==> config.mk <==
export PLATFORM = asap7
export DESIGN_NAME = add_tree_acc
export DESIGN_NICKNAME = d
export VERILOG_FILES = /design/src/rtl/add_tree_acc.sv
export SDC_FILE = /design/constraint.sdc
export NUM_CORES = 1
export LEC_CHECK = 0
export BUFFER_PORTS_ARGS = -buffer_cell BUFx2_ASAP7_75t_R
export CAP_MARGIN = 20
export CORE_MARGIN = 1.5
export CORE_UTILIZATION = 45
export CORNER = BC
export CTS_CLUSTER_SIZE = 16
export DETAILED_ROUTE_END_ITERATION = 10
export GPL_TIMING_DRIVEN = 1
export PLACE_DENSITY_LB_ADDON = 0.05
export SLEW_MARGIN = 25
export SYNTH_ARGS = -nofsm -noshare
export SYNTH_HDL_FRONTEND = slang
export SYNTH_SLANG_ARGS = --single-unit
==> constraint.sdc <==
# times in ps, capacitances in fF
create_clock -name clk -period 475 [get_ports clk]
set_input_delay 47.5 -clock clk [delete_from_list [all_inputs] [get_ports clk]]
set_output_delay 47.5 -clock clk [all_outputs]
set_load 3 [all_outputs]
==> src/rtl/add_tree_acc.sv <==
// add_tree_acc: pipelined N_IN-operand signed adder tree with packet accumulation.
// Define ADD_TREE_ACC_SAT_EN for saturating accumulation with a sticky ovf flag.
module add_tree_acc #(
    parameter int N_IN  = 4,
    parameter int IN_W  = 8,
    parameter int ACC_W = 24
) (
    input  logic                 clk,
    input  logic                 rst_b,
    input  logic                 in_valid,
    output logic                 in_ready,
    input  logic [N_IN*IN_W-1:0] in_data,
    input  logic                 in_mode,
    input  logic                 in_last,
    input  logic                 clr,
    output logic                 out_valid,
    input  logic                 out_ready,
    output logic [ACC_W-1:0]     out_data,
    output logic                 out_last,
    output logic                 ovf
);

    localparam int LVL   = $clog2(N_IN);
    localparam int SUM_W = IN_W + LVL;

    logic                    out_valid_d, out_valid_q;
    logic signed [ACC_W-1:0] out_data_d, out_data_q;
    logic                    out_last_d, out_last_q;
    logic signed [ACC_W-1:0] acc_d, acc_q;
    logic                    adv;

    // Every stage moves in lockstep; a stalled output freezes the whole tree.
    assign adv      = !out_valid_q || out_ready;
    assign in_ready = adv;

    for (genvar l = 0; l < LVL; l++) begin : g_lvl
        localparam int NO = N_IN >> (l + 1);
        localparam int OW = IN_W + l + 1;

        logic signed [OW-2:0] a_in [2*NO];
        logic signed [OW-1:0] sum_d [NO];
        logic signed [OW-1:0] sum_q [NO];
        logic                 src_vld, src_mode, src_last;
        logic                 vld_d, vld_q;
        logic                 mode_d, mode_q;
        logic                 last_d, last_q;

        if (l == 0) begin : g_src
            always_comb begin
                for (int k = 0; k < 2 * NO; k++) begin
                    a_in[k] = in_data[k*IN_W +: IN_W];
                end
            end
            assign src_vld  = in_valid;
            assign src_mode = in_mode;
            assign src_last = in_last;
        end else begin : g_src
            always_comb begin
                for (int k = 0; k < 2 * NO; k++) begin
                    a_in[k] = g_lvl[l-1].sum_q[k];
                end
            end
            assign src_vld  = g_lvl[l-1].vld_q;
            assign src_mode = g_lvl[l-1].mode_q;
            assign src_last = g_lvl[l-1].last_q;
        end

        always_comb begin
            vld_d  = vld_q;
            mode_d = mode_q;
            last_d = last_q;
            for (int k = 0; k < NO; k++) begin
                sum_d[k] = sum_q[k];
            end
            if (adv) begin
                vld_d  = src_vld;
                mode_d = src_mode;
                last_d = src_last;
                for (int k = 0; k < NO; k++) begin
                    sum_d[k] = {a_in[2*k][OW-2], a_in[2*k]}
                             + {a_in[2*k+1][OW-2], a_in[2*k+1]};
                end
            end
        end

        always_ff @(posedge clk or negedge rst_b) begin
            if (!rst_b) begin
                vld_q  <= 1'b0;
                mode_q <= 1'b0;
                last_q <= 1'b0;
                for (int k = 0; k < NO; k++) begin
                    sum_q[k] <= '0;
                end
            end else begin
                vld_q  <= vld_d;
                mode_q <= mode_d;
                last_q <= last_d;
                for (int k = 0; k < NO; k++) begin
                    sum_q[k] <= sum_d[k];
                end
            end
        end
    end

    logic signed [SUM_W-1:0] tree_sum;
    logic                    t_vld, t_mode, t_last;
    logic signed [ACC_W-1:0] sum_ext;
    logic signed [ACC_W-1:0] acc_base;
    logic signed [ACC_W-1:0] acc_nxt;

    assign tree_sum = g_lvl[LVL-1].sum_q[0];
    assign t_vld    = g_lvl[LVL-1].vld_q;
    assign t_mode   = g_lvl[LVL-1].mode_q;
    assign t_last   = g_lvl[LVL-1].last_q;
    assign sum_ext  = ACC_W'(tree_sum);
    // A clear landing with an accumulate beat restarts from that beat's sum.
    assign acc_base = clr ? '0 : acc_q;

`ifdef ADD_TREE_ACC_SAT_EN
    localparam logic signed [ACC_W-1:0] ACC_MAX = {1'b0, {(ACC_W-1){1'b1}}};
    localparam logic signed [ACC_W-1:0] ACC_MIN = {1'b1, {(ACC_W-1){1'b0}}};

    logic [ACC_W:0] acc_wide;
    logic           clip;
    logic           ovf_d, ovf_q;

    assign acc_wide = {acc_base[ACC_W-1], acc_base}
                    + {sum_ext[ACC_W-1], sum_ext};
    assign clip     = acc_wide[ACC_W] ^ acc_wide[ACC_W-1];

    always_comb begin
        acc_nxt = acc_wide[ACC_W-1:0];
        if (clip) begin
            acc_nxt = acc_wide[ACC_W] ? ACC_MIN : ACC_MAX;
        end
    end

    always_comb begin
        ovf_d = ovf_q;
        if (clr) begin
            ovf_d = 1'b0;
        end
        if (adv && t_vld && t_mode && clip) begin
            ovf_d = 1'b1;
        end
    end

    always_ff @(posedge clk or negedge rst_b) begin
        if (!rst_b) begin
            ovf_q <= 1'b0;
        end else begin
            ovf_q <= ovf_d;
        end
    end

    assign ovf = ovf_q;
`else
    assign acc_nxt = acc_base + sum_ext;
    assign ovf     = 1'b0;
`endif

    always_comb begin
        out_valid_d = out_valid_q;
        out_data_d  = out_data_q;
        out_last_d  = out_last_q;
        acc_d       = acc_q;
        if (clr) begin
            acc_d = '0;
        end
        if (adv) begin
            out_valid_d = t_vld;
            if (t_vld) begin
                out_last_d = t_last;
                if (t_mode) begin
                    out_data_d = acc_nxt;
                    acc_d      = t_last ? '0 : acc_nxt;
                end else begin
                    out_data_d = sum_ext;
                end
            end
        end
    end

    always_ff @(posedge clk or negedge rst_b) begin
        if (!rst_b) begin
            out_valid_q <= 1'b0;
            out_data_q  <= '0;
            out_last_q  <= 1'b0;
            acc_q       <= '0;
        end else begin
            out_valid_q <= out_valid_d;
            out_data_q  <= out_data_d;
            out_last_q  <= out_last_d;
            acc_q       <= acc_d;
        end
    end

    assign out_valid = out_valid_q;
    assign out_data  = out_data_q;
    assign out_last  = out_last_q;

endmodule

# Yosys cells after proc, flatten, opt, wreduce, memory -nomap -nowiden
# Index checks and enable logic that the tools add are counted.
classes:
  n_shift: 0
  n_reduce_logical: 3
  mux: 6
  multipliers: 0
  bitwise_logic: 0
  addsub: 4
  n_div: 0
  n_eq_ne: 0
  order_cmp: 0
ops:
  columns: ["cell", "count"]
  rows:
  - ["2-to-1 mux 24 bit", 6]
  - ["adder 24 x 10 -> 24 bit", 1]
  - ["adder 8 x 8 -> 9 bit", 2]
  - ["adder 9 x 9 -> 10 bit", 1]
  - ["AND reduction 2 bit", 1]
  - ["zero test 1 bit", 1]
  - ["logical OR 1 bit", 1]
word_totals:
  mem_bits_ro: 0
  reg_bits: 84
  latchBits: 0
  mem_count: 0
  ramBits: 0
  in_bits: 39
  out_inout_bits: 28

# Logic depth before layout (Yosys ltp)
logic_depth:
  word_depth: 6
  ltp_mapped: 16
  mapped_depth_nobuf: 14

# Worst setup path before layout
# Ideal clock, no wire load.
synth_path:
  kind: "input -> register"
  startpoint: "input clr"
  endpoint: "register acc_q[22]"
  path_buffers: 5
  required_time_ps: 459.6
  path_stages: 15
  setup_slack_ps: 96.9
  t_arrival_ps: 362.7
  setup_ps: 15.4
  path_cell_list: "BUFx6f BUFx12f BUFx2 BUFx3 BUFx2 OR3x1 FAx1 INVx1 AO21x1 AO221x1 AO31x2 AO21x2 OA21x2 OR4x1 NAND3x1"
synth_between:
  elab_chain_len: 6
synth_lines:
  columns: ["element", "line", "rtl"]
  rows:
  - ["start, declared", "15", "input logic clr,"]
  - ["2-to-1 mux 24 bit (*)", "117, 167", null]
  - ["adder 24 x 10 -> 24 bit", "158", "assign acc_nxt = acc_base + sum_ext;"]
  - ["2-to-1 mux 24 bit", "176", "acc_d = t_last ? '0 : acc_nxt;"]
  - ["2-to-1 mux 24 bit", "174", "if (t_mode) begin"]
  - ["2-to-1 mux 24 bit", "172", "if (t_vld) begin"]
  - ["2-to-1 mux 24 bit (*)", "170", "if (adv) begin"]
  - ["net acc_d[22]", "29", "logic signed [ACC_W-1:0] acc_d, acc_q;"]
  - ["end signal, assigned", "189", "acc_q <= '0;"]
  - ["end signal, assigned", "194", "acc_q <= acc_d;"]
  - ["end, declared", "29", null]
# The timed path passes the listed nets; every way through them passes the cells marked *.
# A chain may end at the register's enable or synchronous reset.

# Worst setup path after layout
layout_path:
  startpoint: "register g_lvl[1].sum_q[9] (netlist bit)"
  endpoint: "register acc_q[22]"
layout_between:
  elab_chain_len: 5
layout_lines:
  columns: ["element", "line", "rtl"]
  rows:
  - ["start, declared", "42", "logic signed [OW-1:0] sum_q [NO];"]
  - ["start signal, assigned by index", "99", "sum_q[k] <= sum_d[k];"]
  - ["adder 24 x 10 -> 24 bit", "158", null]
  - ["2-to-1 mux 24 bit", "176", null]
  - ["2-to-1 mux 24 bit", "174", null]
  - ["2-to-1 mux 24 bit", "172", null]
  - ["2-to-1 mux 24 bit", "170", null]
  - ["net acc_d[22]", "29", null]
# The timed path passes the listed nets, and every way through them passes these cells.

==> impl_metrics.yaml <==
route:
  totalWireLength_um: 2000
  wl_m4_um: 137
  dr_wl_m3_um: 1080
  wl_m2_um: 730
  wire_per_inst_um: 2.17
  drtAntennaViolNets: 0
  drt_iter0_drc: 221
  via_count: 6554
  vias_per_cell: 7.10
  firstDrtPassIters: 4
  detail_route.drc_violations: 0
min_path:
  hold_class: "in -> reg"
  hold_path_startpoint: "in_last"
global_route:
  grt_overflow: 0
  grt_pass1_wl_um: 3140
  grt_max_degree: 55
  first_global_vias: 6173
  groute.usage.overall_pct: 7.95
timing:
  tightest_slew_ps: 165
  setup_violations: 0
  grt_setup_unrepaired: "no"
  min_period_over_period_pct: 75.1
  tns_ps: 0
  drv_slew: 0
  whs_ps: 7.02
  min_period_ps: 357
  hold_viol: 0
  finalClockSkew_ps: 5.09
  fin_ws_ps: 119
  relSlewSlack_pct: 48.5
  fmax_mhz: 2810
die:
  die_height_um: 17.5
  dieArea_um2: 307
  coreArea_um2: 207
  rows: 53
  start_util_pct: 45.9
  die_w_um: 17.5
  io-pin-count: 67
cts:
  clk_latency_ps: 51
  cts_sinks: 84
  numCtsBuffers: 9
  cts.clk_slew.worst_paths_ps: 23
  clockRootBuffer: "BUFx4"
  cts_setup_buffers: 0
  cts.htree.levels: 3
  cts_tree: "built"
  cts_hold_buf: 0
  post_cts_resized: 0
  clockBufferDepth: 2
placed_design:
  place_inst: 907
  io_buffer_count: 65
  place_area_um2: 103
  preCtsSetupSlack_ps: 121
  dp_hpwl_um: 1510
  place.gp.congestion: 0.582
run:
  cap_violations: 0
pwr:
  peakVddDrop_uv: 3920
  p_leak_nw: 56.6
  p_per_area_nw_per_um2: 17000
logic_synthesis:
  synth_top_area_cell: "DFFASRHQNx1"
  synth-simple-area-share_pct: 20.6
  syn-cell-area_um2: 95.0
  postSynthCellCount: 704
  yosysSeqAreaShare_pct: 33.5
  synth_ff_type: "DFFASRHQNx1"
  synth_area_leaders: "DFFASRHQNx1, XNOR2x2, AO21x1"
  synth_top_area_share_pct: 33.5
  async_flop_share_pct: 100
  synth_xor_area_share_pct: 9.98
  avgSynthCellArea_um2: 0.135
  synth.distinct_cells: 42
  synth_compound_area_share_pct: 21.7
  ys_ff_latch: 84
  yosys.area_share.adder_pct: 5.94
  synth_comb_area_leader: "compound AO/OA/AOI/OAI gates"
  yosys_warnings: 1
worst_setup_path:
  worstSetupEndpointType: "register"
  cp.arrival_ps: 393
  worstSetupStartpoint: "g_lvl[1].sum_q[9]"
  critPathLaunchType: "register"
  crit_fanout: 33
  rrSetupSlack_ps: 119
  path_class: "reg -> reg"
  r2r_cells: 9
  reg2reg_from: "g_lvl[1].sum_q[9]"
  crit_end: "acc_q[22]"
  r2r_end: "acc_q[22]"
  required_ps: 511
cells_and_area:
  fin_area_um2: 105
  layout-drive-gt1-share_pct: 32.6
  regArea_um2: 31.8
  syn2layout_area_growth_pct: 10.0
  final_cells: 923
  diodes: 0
  fill_cells: 1102
  layout.nets: 869
  multiInputGateArea_um2: 55.3
outcome:
  run_status: "completed"
-- synth_stat cells (4+ instances only) --
cell type	n
DFFASRHQNx1	84
NOR2x1	45
INVx1	76
OAI22x1	16
AOI22x1	7
OA21x2	34
AND2x2	29
AO32x1	9
XNOR2x2	49
AO21x1	51
NAND2x1	40
OA211x2	7
MAJx2	15
XOR2x2	9
BUFx2	52
OAI21x1	15
OR2x2	27
NAND3x1	4
AND3x1	14
OR4x1	16
FAx1	18
AOI21x1	24
AND4x1	11
OR3x1	22
-- flip-flops by register name, indices dropped and copies added, names as in the netlist --
register,count
out_valid,1
acc_q,24
out_data,24
g_lvl.vld_q,2
g_lvl.sum_q,28
g_lvl.mode_q,2
g_lvl.last_q,2
out_last,1
-- power breakdown --
group          leakage, nW  internal, W  switching [W]
clock network         1.35    0.0000708       0.000106
logic                 45.7     0.000548       0.000522
registers             9.63     0.000389       0.000141
-- stage by stage --
step / util [%] / total power [W]
global placement: 49.5 / 0.00160
global route: 50.5 / 0.00184
finish: 50.5 / 0.00178
CTS: 50.5 / 0.00179
detailed placement: 49.5 / 0.00161
floorplan: - / 0.00148
-- layout by cell type (no fill, tap or decap), drive strengths merged, types with 2 or more instances in the layout --
cell	count
BUF	82
OAI21	15
NAND2	40
AOI22	7
AO22	4
NAND3	4
AOI21	24
NOR2	45
AOI221	3
DFFASRHQN	84
AND3	14
AO32	9
XOR2	9
TIEHI	84
OR2	27
OA21	34
OAI22	16
OR5	2
OA211	7
OR3	22
AO211	2
AND2	29
FA	18
MAJ	15
OR4	16
INV	80
AO221	2
AND4	11
NOR3	2
XNOR2	50
AO21	52
AO33	3
-- worst min path at each step --
stage          slack, ps  cells past startpoint               to
4_1_cts                5                      2  g_lvl[0].last_q
6_report               7                      2  g_lvl[0].last_q
3_5_place_dp          39                      1     out_data[15]
2_1_floorplan         31                      0         acc_q[0]
5_1_grt                3                      2  g_lvl[0].last_q
3_3_place_gp          39                      1     out_data[10]
-- per-layer routing --
metal	vias up	track usage, %	share of wire, %
M1	2449	-	-
M3	323	17.7	54
M5	2	2.11	2.5
M4	54	1.89	6.8
M2	3726	16.6	36
M7	-	0	0
M6	0	0	0.050
-- critical path, cell delays in order, from the launching register on --
cell         delay (ps)
DFFASRHQNx1          42
BUFx3                37
INVx1                74
OR4x1                48
AND2x2               20
OA21x2               17
AO21x2               24
OA21x2               21
OR4x1                29
NAND3x1              13
-- kinds of logic (layout without fill, tap and decap cells) --
group | after synthesis | after routing
compound gates | 180 | 180
xor+xnor | 59 | 59
fa+ha+maj | 33 | 33
buf+inv | 133 | 163
flops | 84 | 84
other cells | 2 | 85
simple gates | 213 | 213
-- area by class of cell --
| type | instances | area share, % |
|---|---|---|
| well taps | 106 | 2.96 |
| clock inverters | 5 | 0.684 |
| multi-input cells | 485 | 52.9 |
| repair buffers | 71 | 5.09 |
| flip-flops and latches | 84 | 30.5 |
| clock buffers | 11 | 1.17 |
| inverters | 76 | 3.18 |
| tie cells | 85 | 3.56 |
No activity file was read; power rests on OpenSTA's default activity.
